`config.mk`:
```
export PLATFORM = asap7
export DESIGN_NAME = cordic_angle_reduce
export DESIGN_NICKNAME = d
export VERILOG_FILES = /design/src/rtl/cordic_angle_reduce.sv
export SDC_FILE = /design/constraint.sdc
export NUM_CORES = 1
export LEC_CHECK = 0
export BUFFER_PORTS_ARGS = -buffer_cell BUFx4_ASAP7_75t_R
export CAP_MARGIN = 30
export CORE_MARGIN = 2
export CORE_UTILIZATION = 60
export CORNER = BC
export CTS_CLUSTER_SIZE = 16
export DETAILED_ROUTE_END_ITERATION = 10
export PLACE_DENSITY = 0.86
export SLEW_MARGIN = 30
export SYNTH_ARGS = -nofsm -noshare
export SYNTH_HDL_FRONTEND = slang
export SYNTH_SLANG_ARGS = --single-unit
```
`constraint.sdc`:
```
# times in ps, capacitances in fF
create_clock -name clk -period 930 [get_ports clk]
set_input_delay 279 -clock clk [delete_from_list [all_inputs] [get_ports clk]]
set_output_delay 279 -clock clk [all_outputs]
set_load 5 [all_outputs]
```
`src/rtl/cordic_angle_reduce.sv`:
```
// Range reduction ahead of a CORDIC rotator: wraps a Q4.27 angle into (-pi, pi],
// then folds it into [-pi/2, pi/2] and flags when the result must be negated.
module cordic_angle_reduce #(
  parameter int Q4_27_BITS = 32
) (
  input  logic                         clk,
  input  logic                         rst,
  input  logic                         in_valid,
  output logic                         in_ready,
  input  logic signed [Q4_27_BITS-1:0] angle_in,
  output logic                         out_valid,
  input  logic                         out_ready,
  output logic signed [Q4_27_BITS-1:0] angle_out,
  output logic                         negate
);

  localparam logic signed [Q4_27_BITS-1:0] PI     = Q4_27_BITS'(32'sh1921fb54);
  localparam logic signed [Q4_27_BITS-1:0] PI_O2  = Q4_27_BITS'(32'sh0c90fdaa);
  localparam logic signed [Q4_27_BITS-1:0] TWO_PI = Q4_27_BITS'(32'sh3243f6a8);

  typedef enum logic [1:0] {IDLE, WRAP, FOLD, DONE} state_t;

  state_t                         state, state_next;
  logic signed [Q4_27_BITS-1:0]   acc, acc_next;
  logic                           negate_next;

  // NOTE: registers use non-blocking assignments so every flop samples the
  // pre-edge value of its neighbours, matching the hardware it describes.
  always_ff @(posedge clk or negedge rst) begin
    if (!rst) begin
      state  <= IDLE;
      acc    <= '0;
      negate <= 1'b0;
    end else begin
      state  <= state_next;
      acc    <= acc_next;
      negate <= negate_next;
    end
  end

  // NOTE: every output of this block gets a default first, so no path leaves a
  // signal unassigned and no latch is inferred.
  always_comb begin
    state_next  = state;
    acc_next    = acc;
    negate_next = negate;
    unique case (state)
      IDLE: begin
        if (in_valid) begin
          acc_next    = angle_in;
          negate_next = 1'b0;
          state_next  = WRAP;
        end
      end
      WRAP: begin
        if (acc > PI) begin
          acc_next = acc - TWO_PI;
        end else if (acc <= -PI) begin
          acc_next = acc + TWO_PI;
        end else begin
          state_next = FOLD;
        end
      end
      FOLD: begin
        // Folding by pi flips the sign of both cos and sin.
        if (acc > PI_O2) begin
          acc_next    = acc - PI;
          negate_next = 1'b1;
        end else if (acc < -PI_O2) begin
          acc_next    = acc + PI;
          negate_next = 1'b1;
        end else begin
          negate_next = 1'b0;
        end
        state_next = DONE;
      end
      DONE: begin
        if (out_ready) state_next = IDLE;
      end
      default: state_next = IDLE;
    endcase
  end

  // Handshake flags decode straight from the state register.
  assign in_ready  = (state == IDLE);
  assign out_valid = (state == DONE);
  assign angle_out = acc;

endmodule

```
==> metrics.log, run 1 <==
INFO  metric clock_latency = 44 ps
INFO  metric finalWorstPathRequiredPeriod = 623.8 ps
INFO  metric worstPathMaxFanout = 47
INFO  metric netlist-cell-type-count = 47
INFO  metric post_drt_via_cell_ratio = 9.298
INFO  metric gp_routability_congestion = 0.6639
INFO  metric status = completed
INFO  metric die-area = 269.4 um^2
INFO  metric die-height = 16.41 um
INFO  metric async_flop_share = 1.000
INFO  metric timing.max_cap.violations = 0
INFO  metric finalSetupViolCount = 0
INFO  metric mappedNetlistArea = 92.47 um^2
INFO  metric numCtsBuffers = 5
INFO  metric clock_sinks = 35
INFO  metric path_clk_slew = 17 ps
INFO  metric wl_m2 = 803 um
INFO  metric initialDrtViolationCount = 364
INFO  metric insertedDiodeCount = 0
INFO  metric timing.setup.critical_path_class = reg -> reg
INFO  metric post_cts_resize_count = 0
INFO  metric cts_tree = built
INFO  metric cts_hold_buf = 0
INFO  metric synth-main-ff-cell = DFFASRHQNx1
INFO  metric drt.antenna.violating_nets = 0
INFO  metric start_util = 0.6181
INFO  metric final-hold-violation-count = 0
INFO  metric layout-drive-gt1-share = 0.3247
INFO  metric yosysWarningCount = 1
INFO  metric route.vias.total = 8,740
INFO  metric clk_path_buf_depth = 2
INFO  metric worst_hold_path.num_cells = 2
INFO  metric cts.root.buffer_cell = BUFx4
INFO  metric post_synth_inst_count = 820
INFO  metric grt_max_degree = 48
INFO  metric die_w = 16.41 um
INFO  metric placed_cells_incl_taps = 934
INFO  metric io_buffers = 70
INFO  metric rr_worst_depth = 17
INFO  metric dr.pass1.iters = 4
INFO  metric average_cell_area_after_synthesis = 0.1128 um^2
INFO  metric area_delta_synth_final = 5.787%
INFO  metric clock.fmax = 1.603 GHz
INFO  metric timing.critical_path.required = 970 ps
INFO  metric clock_tree.htree_level_count = 2
INFO  metric worst_hold_slack = 53.65 ps
INFO  metric wl_m3 = 1179 um
INFO  metric num-fill-cells = 838
INFO  metric place.detailed.hpwl = 1796 um
INFO  metric grt_pass1_wl = 3921 um
INFO  metric finClkSkew = 2.839 ps
INFO  metric crit_path_start_kind = register
INFO  metric grt_use_total = 0.1126
INFO  metric setup_tns = 0 ps
INFO  metric coreArea = 149.6 um^2
INFO  metric residual_overflow_from_global_routing = 0
INFO  metric number_of_global_route_vias_before_repair = 7,294
INFO  metric tightest_slew = 213.5 ps
INFO  metric instances_no_fill = 940
INFO  metric rows = 45
INFO  metric synth_seq_cells = 35
INFO  metric post_drt_wl_per_cell = 2.750 um
INFO  metric io_pins = 71
INFO  metric yosys.area.top_type_share = 0.1435
INFO  metric slew_violations = 0
INFO  metric timing.final.crit_share = 0.6707
INFO  metric end_kind = register
INFO  metric dr_wl_m4 = 524 um
INFO  metric netlist.top_cell.by_area = DFFASRHQNx1
INFO  metric yosysSeqAreaShare = 0.1435
INFO  metric number_of_remaining_drc_errors = 0
INFO  metric fin_nets = 888
INFO  metric synth.top_cells.by_area = DFFASRHQNx1, AO21x1, AND3x1
INFO  metric routed_wirelength = 2585 um
INFO  metric worstHoldPathType = reg -> reg
INFO  metric cp.arrival = 664 ps
INFO  metric rsz0062_at_grt = no
INFO  metric timing.max_slew.rel_slack = 0.3328
INFO  metric cts.repair_timing.setup_buffer_count = 0
==> worst paths after layout <==
| path | slack, ps | to | startpoint |
|---|---|---|---|
| max | 306 | angle_out[21] | angle_out[11] |
| min | 54 | negate | negate |
| max reg2reg | 306 | angle_out[21] | angle_out[11] |
| min reg2reg | 54 | negate | negate |
| max in group asynchronous | 662 | angle_out[31] | rst |
| min in group asynchronous | 246 | angle_out[14] | rst |
==> state kept, by name (all words and copies together), names as in the netlist <==
| name | cells |
|---|---|
| state | 2 |
| angle_out | 32 |
| negate | 1 |
==> cells in the final DEF (no fill, tap or decap), types with 29 or more instances in the layout <==
| master | n |
|---|---|
| INVx1 | 54 |
| OA21x2 | 42 |
| AND3x1 | 72 |
| OAI21x1 | 29 |
| DFFASRHQNx1 | 35 |
| TIEHIx1 | 35 |
| AO21x1 | 83 |
| OR3x1 | 41 |
| XNOR2x2 | 34 |
| AND2x2 | 41 |
| BUFx4 | 75 |
| NOR2x1 | 42 |
==> synthesized netlist by cell type, types with 2 or more instances <==
cell type    count
NOR3x1           5
OA21x2          42
DFFASRHQNx1     35
AO222x2          6
AO211x2          4
OAI21x1         29
OR5x1           14
AO21x1          83
AO22x1          16
NAND3x1          3
AOI21x1         15
OA211x2         26
INVx1           54
BUFx2           65
XNOR2x1          2
NOR2x1          42
AOI221x1         2
OA31x2           3
BUFx3            9
OR4x1           21
XNOR2x2         34
AND4x1          20
AND3x1          72
AOI211x1         5
BUFx6f           5
AO32x1          16
INVx3            2
AO221x1         16
AND5x1           5
AO31x2           3
OAI22x1          8
OA22x2           7
NAND2x1         26
OR3x1           41
AND2x2          41
AOI22x1          8
OR2x2           25
==> logic make-up after synthesis <==
| kind of cell | count (synthesis) | share of synthesized area |
|---|---|---|
| flip-flops | 35 | 0.1435 |
| other | 1 | 0.0004730 |
| adder cells (fa/ha/maj) | 1 | 0.002208 |
| AO/OA/AOI/OAI | 292 | 0.3721 |
| buffers and inverters | 138 | 0.09950 |
| XOR/XNOR | 36 | 0.06276 |
| AND/OR/NAND/NOR | 317 | 0.3195 |
==> worst max-delay path, stage by stage (launching register included) <==
cell         delay (ps)
DFFASRHQNx1          81
OR3x1                46
OR3x2                35
AO21x2               24
OAI21x1              48
AND2x4               47
INVx3                50
FAx1                 54
INVx1                15
OA211x2              27
AOI21x1              10
INVx1                10
OR4x1                29
AO221x1              29
OA211x2              31
XNOR2x1              20
AO222x2              32
AO22x2               19
==> per-stage QoR <==
stage               worst slack [ps]  utilization  area [um^2]
finish                         306.2       0.6539        97.82
global route                   296.7       0.6539        97.82
CTS                            321.0       0.6539        97.82
detailed placement             322.9       0.6500        97.23
global placement               332.5       0.6490        97.09
floorplan                      440.4            -        93.95
==> layout make-up <==
class,instances,area [um^2],area share
well taps,90,2.624,0.02683
repair buffers,71,7.290,0.07453
multi-input cells,646,69.95,0.7152
clock buffers,6,0.5832,0.005962
inverters,57,2.566,0.02623
tie cells,35,1.531,0.01565
flip-flops and latches,35,13.27,0.1356
==> per-layer routing <==
layer  vias up  global-route usage
M1        3064                   -
M2        4529              0.2695
M3        1042              0.2109
M4          91             0.04361
M5          12             0.02267
M6           2           0.0009309
M7           -           0.0002141
Power of run 1 is not shown: default switching activity piles up to over one toggle a cycle in this logic, so the estimate is an artifact.
==> run 2, diff against run 1 <==
Settings changed: CORE_UTILIZATION 60 to 55, PLACE_DENSITY 0.86 to 0.84.
Clock period 930 ps to 550 ps, I/O delays scaled along.
==> run 2 against run 1 <==
Core utilization is 3.8 points lower. Sequential share of layout area fell by 0.41 points. Register-to-register slack worse by 250 ps. Die area is 6.8% higher. Worst hold slack gained 0.47 ps. Routed wire length grew 3.8%. Via count barely moved. Fmax rose by 26%. Setup slack got worse by 250 ps. Critical endpoint is now angle_out[27]. Largest cell class unchanged.
==> metrics.log, run 2 (synthesis gave the netlist of run 1 again) <==
INFO  metric status = completed (unchanged)
INFO  metric clk_path_buf_depth = 2 (unchanged)
INFO  metric io_buffers = 70 (unchanged)
INFO  metric route.vias.total = 8,732 (was 8,740)
INFO  metric residual_overflow_from_global_routing = 0 (unchanged)
INFO  metric gp_routability_congestion = 0.6526 (was 0.6639)
INFO  metric finClkSkew = 2.761 ps (was 2.839 ps)
INFO  metric numCtsBuffers = 5 (unchanged)
INFO  metric tightest_slew = 165.6 ps (was 213.5 ps)
INFO  metric clock_sinks = 35 (unchanged)
INFO  metric final-hold-violation-count = 0 (unchanged)
INFO  metric post_drt_wl_per_cell = 2.751 um (was 2.750 um)
INFO  metric layout-drive-gt1-share = 0.3485 (was 0.3247)
INFO  metric timing.max_slew.rel_slack = 0.4826 (was 0.3328)
INFO  metric end_kind = register (unchanged)
INFO  metric post_cts_resize_count = 0 (unchanged)
INFO  metric cp.arrival = 525 ps (was 664 ps)
INFO  metric number_of_global_route_vias_before_repair = 7,499 (was 7,294)
INFO  metric critical-path-slowest-cell = DFFASRHQNx1 (unchanged)
INFO  metric timing.hold.worst.start = negate (unchanged)
INFO  metric finalWorstPathRequiredPeriod = 494.5 ps (was 623.8 ps)
INFO  metric rows = 47 (was 45)
INFO  metric setup.reg_to_reg.worst_slack = 56 ps (was 306 ps)
INFO  metric area_delta_synth_final = 9.051% (was 5.787%)
INFO  metric crit_path_start_kind = register (unchanged)
INFO  metric slew_violations = 0 (unchanged)
INFO  metric worst_r2r_startpoint = angle_out[18] (was angle_out[11])
INFO  metric coreArea = 163.8 um^2 (was 149.6 um^2)
INFO  metric routed_wirelength = 2682 um (was 2585 um)
INFO  metric post_drt_via_cell_ratio = 8.956 (was 9.298)
INFO  metric die_w = 16.97 um (was 16.41 um)
INFO  metric grt_use_total = 0.1088 (was 0.1126)
INFO  metric num-fill-cells = 929 (was 838)
INFO  metric cp_common_cell = AO21x1
INFO  metric setup_tns = 0 ps (unchanged)
INFO  metric most_frequent_cells_in_the_layout = AO21x1, BUFx4, AND3x1, INVx1 (unchanged)
INFO  metric place.detailed.hpwl = 1934 um (was 1796 um)
INFO  metric worstPathBufferInverterCount = 3 (unchanged)
INFO  metric worstHoldPathType = reg -> reg (unchanged)
INFO  metric start_util = 0.5646 (was 0.6181)
INFO  metric peak_per_stage_delay_on_the_critical_path = 69 ps (was 81 ps)
INFO  metric die-height = 16.97 um (was 16.41 um)
INFO  metric hold_end = negate (unchanged)
INFO  metric rr_worst_depth = 17 (unchanged)
INFO  metric cp_top_family = compound AO/OA/AOI/OAI gates (unchanged)
INFO  metric worstPathMaxFanout = 20 (was 47)
INFO  metric cts.root.buffer_cell = BUFx4 (unchanged)
INFO  metric timing.setup.critical_path_class = reg -> reg (unchanged)
INFO  metric initialDrtViolationCount = 364 (unchanged)
INFO  metric cts.repair_timing.setup_buffer_count = 0 (unchanged)
INFO  metric insertedDiodeCount = 0 (unchanged)
INFO  metric worstSetupPathDepth = 17 (unchanged)
INFO  metric number_of_remaining_drc_errors = 0 (unchanged)
INFO  metric finalSetupViolCount = 0 (unchanged)
INFO  metric io_pins = 71 (unchanged)
INFO  metric timing.max_cap.violations = 0 (unchanged)
INFO  metric clock_latency = 45 ps (was 44 ps)
INFO  metric path_clk_slew = 18 ps (was 17 ps)
INFO  metric leading_cell_type_in_the_layout_fill_and_taps_excluded = AO21x1 (unchanged)
INFO  metric timing.final.crit_share = 0.8991 (was 0.6707)
INFO  metric clock_tree.htree_level_count = 2 (unchanged)
INFO  metric grt_pass1_wl = 4054 um (was 3921 um)
INFO  metric timing.critical_path.required = 581 ps (was 970 ps)
INFO  metric drt.antenna.violating_nets = 0 (unchanged)
INFO  metric timing.critical_path.cells = AND3x1, INVx1, OR4x1, OAI21x1, AND2x4, INVx3, FAx1, INVx1, AO21x1, AND3x1, AO21x1, AO32x1, OA31x2, OAI22x1, AO21x1, AND5x1, OR4x1 (was OR3x1, OR3x2, AO21x2, OAI21x1, AND2x4, INVx3, FAx1, INVx1, OA211x2, AOI21x1, INVx1, OR4x1, AO221x1, OA211x2, XNOR2x1, AO222x2, AO22x2)
INFO  metric fin_nets = 918 (was 888)
INFO  metric dr.pass1.iters = 4 (unchanged)
INFO  metric rsz0062_at_grt = no (unchanged)
INFO  metric worst_hold_path.num_cells = 2 (unchanged)
INFO  metric cts_hold_buf = 0 (unchanged)
INFO  metric largest_reg_flops = 32 (unchanged)
INFO  metric grt_max_degree = 47 (was 48)
INFO  metric r2r_end = angle_out[27] (was angle_out[21])
INFO  metric multi_input_area = 69.95 um^2 (unchanged)
INFO  metric cts_tree = built (unchanged)
INFO  metric clock.fmax = 2.022 GHz (was 1.603 GHz)
INFO  metric seq_area = 13.27 um^2 (unchanged)
INFO  metric die-area = 287.8 um^2 (was 269.4 um^2)
-- run 2: worst reg2reg max path: stages (launching register included) --
cell and delay (ps):
DFFASRHQNx1 69, AND3x1 38, INVx1 15, OR4x1 35, OAI21x1 52, AND2x4 25, INVx3 6, FAx1 29
INVx1 14, AO21x1 19, AND3x1 14, AO21x1 15, AO32x1 27, OA31x2 22, OAI22x1 30, AO21x1 28
AND5x1 31, OR4x1 12
-- run 2: area by class of cell --
cell class	count	area share
Clock buffer	7	0.009109
Inverter	57	0.02545
Multi-Input combinational cell	646	0.6938
Sequential cell	35	0.1316
Tap cell	94	0.02718
Tie cell	35	0.01518
Timing Repair Buffer	101	0.09774
-- run 2: through the flow --
stage | cells | util | hold slack (ps) | area, um^2 | setup slack (ps)
2_1_floorplan | 854 | - | 49.88 | 93.95 | 60.39
3_3_place_gp | 968 | 0.6101 | 52.91 | 99.92 | 76.50
3_5_place_dp | 968 | 0.6101 | 53.67 | 99.92 | 68.41
4_1_cts | 975 | 0.6157 | 53.99 | 100.8 | 66.04
5_1_grt | 975 | 0.6157 | 55.49 | 100.8 | 43.25
6_report | 975 | 0.6157 | 54.13 | 100.8 | 55.51
-- run 2: how the worst max path moves through the flow --
stage                     slack [ps]           from            end
after global placement            77  angle_out[18]  angle_out[27]
after global routing              43  angle_out[18]  angle_out[27]
after CTS                         66  angle_out[18]  angle_out[27]
after detailed placement          68  angle_out[18]  angle_out[27]
final                             56  angle_out[18]  angle_out[27]
after floorplan                   60  angle_out[20]  angle_out[27]
-- run 2: routing by layer --
| layer | wire length (um) | track usage |
|---|---|---|
| M7 | 0 | 0 |
| M6 | 0 | 0 |
| M4 | 488 | 0.04252 |
| M2 | 866 | 0.2523 |
| M3 | 1276 | 0.2158 |
| M5 | 50 | 0.01613 |
Power of run 2 is left out for the same reason.
==> run 3, diff against run 2 <==
Settings changed: ABC_AREA from default to 1, CAP_MARGIN 30 to 15, CORE_UTILIZATION 55 to 56.
==> run 3 against run 2 <==
Area after synthesis is 15% higher. Routed wire length fell by 0.34%. Synthesized cell count rose by 19%. Largest cell class unchanged.
==> metrics.log, run 3 <==
INFO  metric status = completed (unchanged)
INFO  metric grt_pass1_wl = 4053 um (was 4054 um)
INFO  metric seq_area = 13.27 um^2 (unchanged)
INFO  metric critical-path-slowest-cell = DFFASRHQNx1 (unchanged)
INFO  metric yosysWarningCount = 1 (unchanged)
INFO  metric clock.fmax = 2.006 GHz (was 2.022 GHz)
INFO  metric multi_input_area = 82.81 um^2 (was 69.95 um^2)
INFO  metric rr_worst_depth = 19 (was 17)
INFO  metric die-area = 315.5 um^2 (was 287.8 um^2)
INFO  metric timing.critical_path.to = angle_out[25] (was angle_out[27])
INFO  metric netlist-cell-type-count = 43 (was 47)
INFO  metric finalWorstPathRequiredPeriod = 498.5 ps (was 494.5 ps)
INFO  metric routed_wirelength = 2673 um (was 2682 um)
INFO  metric end_kind = register (unchanged)
INFO  metric most_frequent_cells_in_the_layout = NAND2x1, NOR2x1, INVx1, AOI21x1, OAI21x1 (was AO21x1, BUFx4, AND3x1, INVx1)
INFO  metric cp_top_family = simple AND/OR/NAND/NOR gates (was compound AO/OA/AOI/OAI gates)
INFO  metric number_of_remaining_drc_errors = 0 (unchanged)
INFO  metric route.vias.total = 8,628 (was 8,732)
INFO  metric layout-drive-gt1-share = 0.2644 (was 0.3485)
INFO  metric final-hold-violation-count = 0 (unchanged)
INFO  metric timing.critical_path.required = 583 ps (was 581 ps)
INFO  metric post_cts_resize_count = 0 (unchanged)
INFO  metric grt_use_total = 0.09939 (was 0.1088)
INFO  metric start_util = 0.5751 (was 0.5646)
INFO  metric setup.reg_to_reg.worst_slack = 51 ps (was 56 ps)
INFO  metric initialDrtViolationCount = 127 (was 364)
INFO  metric synth-main-ff-cell = DFFASRHQNx1 (unchanged)
INFO  metric cts.root.buffer_cell = BUFx4 (unchanged)
INFO  metric place.detailed.hpwl = 2141 um (was 1934 um)
INFO  metric worstSetupPathDepth = 19 (was 17)
INFO  metric fin_nets = 1,080 (was 918)
INFO  metric setup_tns = 0 ps (unchanged)
INFO  metric cts_tree = built (unchanged)
INFO  metric crit_path_start_kind = register (unchanged)
INFO  metric timing.max_cap.violations = 0 (unchanged)
INFO  metric ys_top_cells_by_count = NAND2x1, NOR2x1, INVx1, AOI21x1, OAI21x1 (was AO21x1, AND3x1, BUFx2, INVx1)
INFO  metric r2r_end = angle_out[25] (was angle_out[27])
INFO  metric residual_overflow_from_global_routing = 0 (unchanged)
INFO  metric die-height = 17.76 um (was 16.97 um)
INFO  metric grt_max_degree = 66 (was 47)
INFO  metric io_buffers = 70 (unchanged)
INFO  metric netlist.top_cell.by_area = NAND2x1 (was DFFASRHQNx1)
INFO  metric timing.setup.critical_path_class = reg -> reg (unchanged)
INFO  metric number_of_global_route_vias_before_repair = 7,627 (was 7,499)
INFO  metric cts.repair_timing.setup_buffer_count = 0 (unchanged)
INFO  metric io_pins = 71 (unchanged)
INFO  metric clk_path_buf_depth = 2 (unchanged)
INFO  metric die_w = 17.76 um (was 16.97 um)
INFO  metric post_synth_inst_count = 975 (was 820)
INFO  metric insertedDiodeCount = 0 (unchanged)
INFO  metric drt.antenna.violating_nets = 0 (unchanged)
INFO  metric slew_violations = 0 (unchanged)
INFO  metric yosysMostFrequentCell = NAND2x1 (was AO21x1)
INFO  metric coreArea = 184.4 um^2 (was 163.8 um^2)
INFO  metric finClkSkew = 3.481 ps (was 2.761 ps)
INFO  metric dr.pass1.iters = 4 (unchanged)
INFO  metric worstSetupStartpoint = angle_out[27] (was angle_out[18])
INFO  metric placedInstanceArea = 113.9 um^2 (was 99.92 um^2)
INFO  metric synth_seq_cells = 35 (unchanged)
INFO  metric gp_routability_congestion = 0.6396 (was 0.6526)
INFO  metric worstHoldPathType = reg -> reg (unchanged)
INFO  metric clock_latency = 45 ps (about the same)
INFO  metric num-fill-cells = 1,049 (was 929)
INFO  metric leading_cell_type_in_the_layout_fill_and_taps_excluded = NAND2x1 (was AO21x1)
INFO  metric finalSetupViolCount = 0 (unchanged)
INFO  metric area_delta_synth_final = 8.082% (was 9.051%)
INFO  metric path_clk_slew = 20 ps (was 18 ps)
INFO  metric cp.arrival = 532 ps (was 525 ps)
INFO  metric rows = 50 (was 47)
INFO  metric async_flop_share = 1.000 (unchanged)
INFO  metric yosysSeqAreaShare = 0.1251 (was 0.1435)
INFO  metric average_cell_area_after_synthesis = 0.1088 um^2 (was 0.1128 um^2)
INFO  metric synth.top_cells.by_area = NAND2x1, DFFASRHQNx1, XOR2x2 (was DFFASRHQNx1, AO21x1, AND3x1)
INFO  metric timing.critical_path.cells = NOR2x1, NAND2x1, INVx1, NAND2x1, NOR3x1, NAND2x1, NAND3x2, BUFx6f, FAx1, INVx1, AOI21x1, NAND2x1, AOI21x1, INVx1, OAI21x1, AOI21x1, AOI21x1, NAND2x1, AOI21x1 (was AND3x1, INVx1, OR4x1, OAI21x1, AND2x4, INVx3, FAx1, INVx1, AO21x1, AND3x1, AO21x1, AO32x1, OA31x2, OAI22x1, AO21x1, AND5x1, OR4x1)
INFO  metric timing.max_slew.rel_slack = 0.3253 (was 0.4826)
INFO  metric yosys.area.top_type_share = 0.1353 (was 0.1435)
INFO  metric numCtsBuffers = 5 (unchanged)
INFO  metric post_drt_via_cell_ratio = 7.542 (was 8.956)
INFO  metric peak_per_stage_delay_on_the_critical_path = 81 ps (was 69 ps)
INFO  metric clock_sinks = 35 (unchanged)
INFO  metric mappedNetlistArea = 106.1 um^2 (was 92.47 um^2)
INFO  metric timing.final.crit_share = 0.9064 (was 0.8991)
INFO  metric post_drt_wl_per_cell = 2.337 um (was 2.751 um)
INFO  metric worstPathMaxFanout = 65 (was 20)
INFO  metric finish.instance_area = 114.6 um^2 (was 100.8 um^2)
INFO  metric clock_tree.htree_level_count = 2 (unchanged)
INFO  metric rsz0062_at_grt = no (unchanged)
INFO  metric worst_r2r_startpoint = angle_out[27] (was angle_out[18])
INFO  metric cts_hold_buf = 0 (unchanged)
INFO  metric largest_reg_flops = 32 (unchanged)
INFO  metric tightest_slew = 215.9 ps (was 165.6 ps)
INFO  metric worstPathBufferInverterCount = 4 (was 3)
-- run 3: cell families (layout without fill, tap and decap cells) --
logic type / Yosys count / after routing / share of synthesized area
DFF: 35 / 35 / 0.1251
AOI/OAI and AO/OA: 284 / 284 / 0.2957
other: 1 / 35 / 0.0004124
and+or+nand+nor: 420 / 420 / 0.3715
adders and majority gates: 1 / 1 / 0.001924
xor gates and xnor gates: 73 / 73 / 0.1104
buffers and inverters: 161 / 196 / 0.09498
-- run 3: worst min-delay path by stage --
stage / from / cells past startpoint / end / slack [ps]
2_1_floorplan: state[0] / 3 / state[0] / 56
3_3_place_gp: negate / 2 / negate / 48
3_5_place_dp: negate / 2 / negate / 50
4_1_cts: negate / 2 / negate / 50
5_1_grt: negate / 2 / negate / 52
6_report: negate / 2 / negate / 50
-- run 3: cell type report --
cell class,count,area share
sequential,35,0.1157
clock inverter,3,0.002035
clock buffer,5,0.004451
tap,100,0.02544
tie,35,0.01335
timing repair buffer,82,0.07198
multi-input combinational,778,0.7224
inverter,106,0.04464
-- run 3: metal layers --
metal | part of all wire | track usage | wire length (um)
M2 | 0.33 | 0.2159 | 882
M5 | 0.022 | 0.01751 | 60
M4 | 0.12 | 0.02386 | 318
M6 | 0 | 0 | 0
M7 | 0.0011 | 0.001241 | 3
M3 | 0.53 | 0.2188 | 1407
-- run 3: stage by stage --
step	setup slack [ps]	hold WS, ps	utilization	cells
after floorplan	167.0	56.08	-	1009
after CTS	112.9	50.37	0.6216	1144
after detailed placement	120.1	49.85	0.6175	1136
after global placement	126.3	47.94	0.6175	1136
final	51.46	50.04	0.6216	1144
after global routing	91.66	52.37	0.6216	1144
-- run 3: worst reg2reg max path, stage by stage (launching register included) --
cell	delay (ps)
DFFASRHQNx1	81
NOR2x1	23
NAND2x1	21
INVx1	15
NAND2x1	13
NOR3x1	11
NAND2x1	20
NAND3x2	11
BUFx6f	21
FAx1	130
INVx1	19
AOI21x1	18
NAND2x1	10
AOI21x1	17
INVx1	15
OAI21x1	20
AOI21x1	14
AOI21x1	11
NAND2x1	9
AOI21x1	9
Power of run 3 is left out for the same reason.
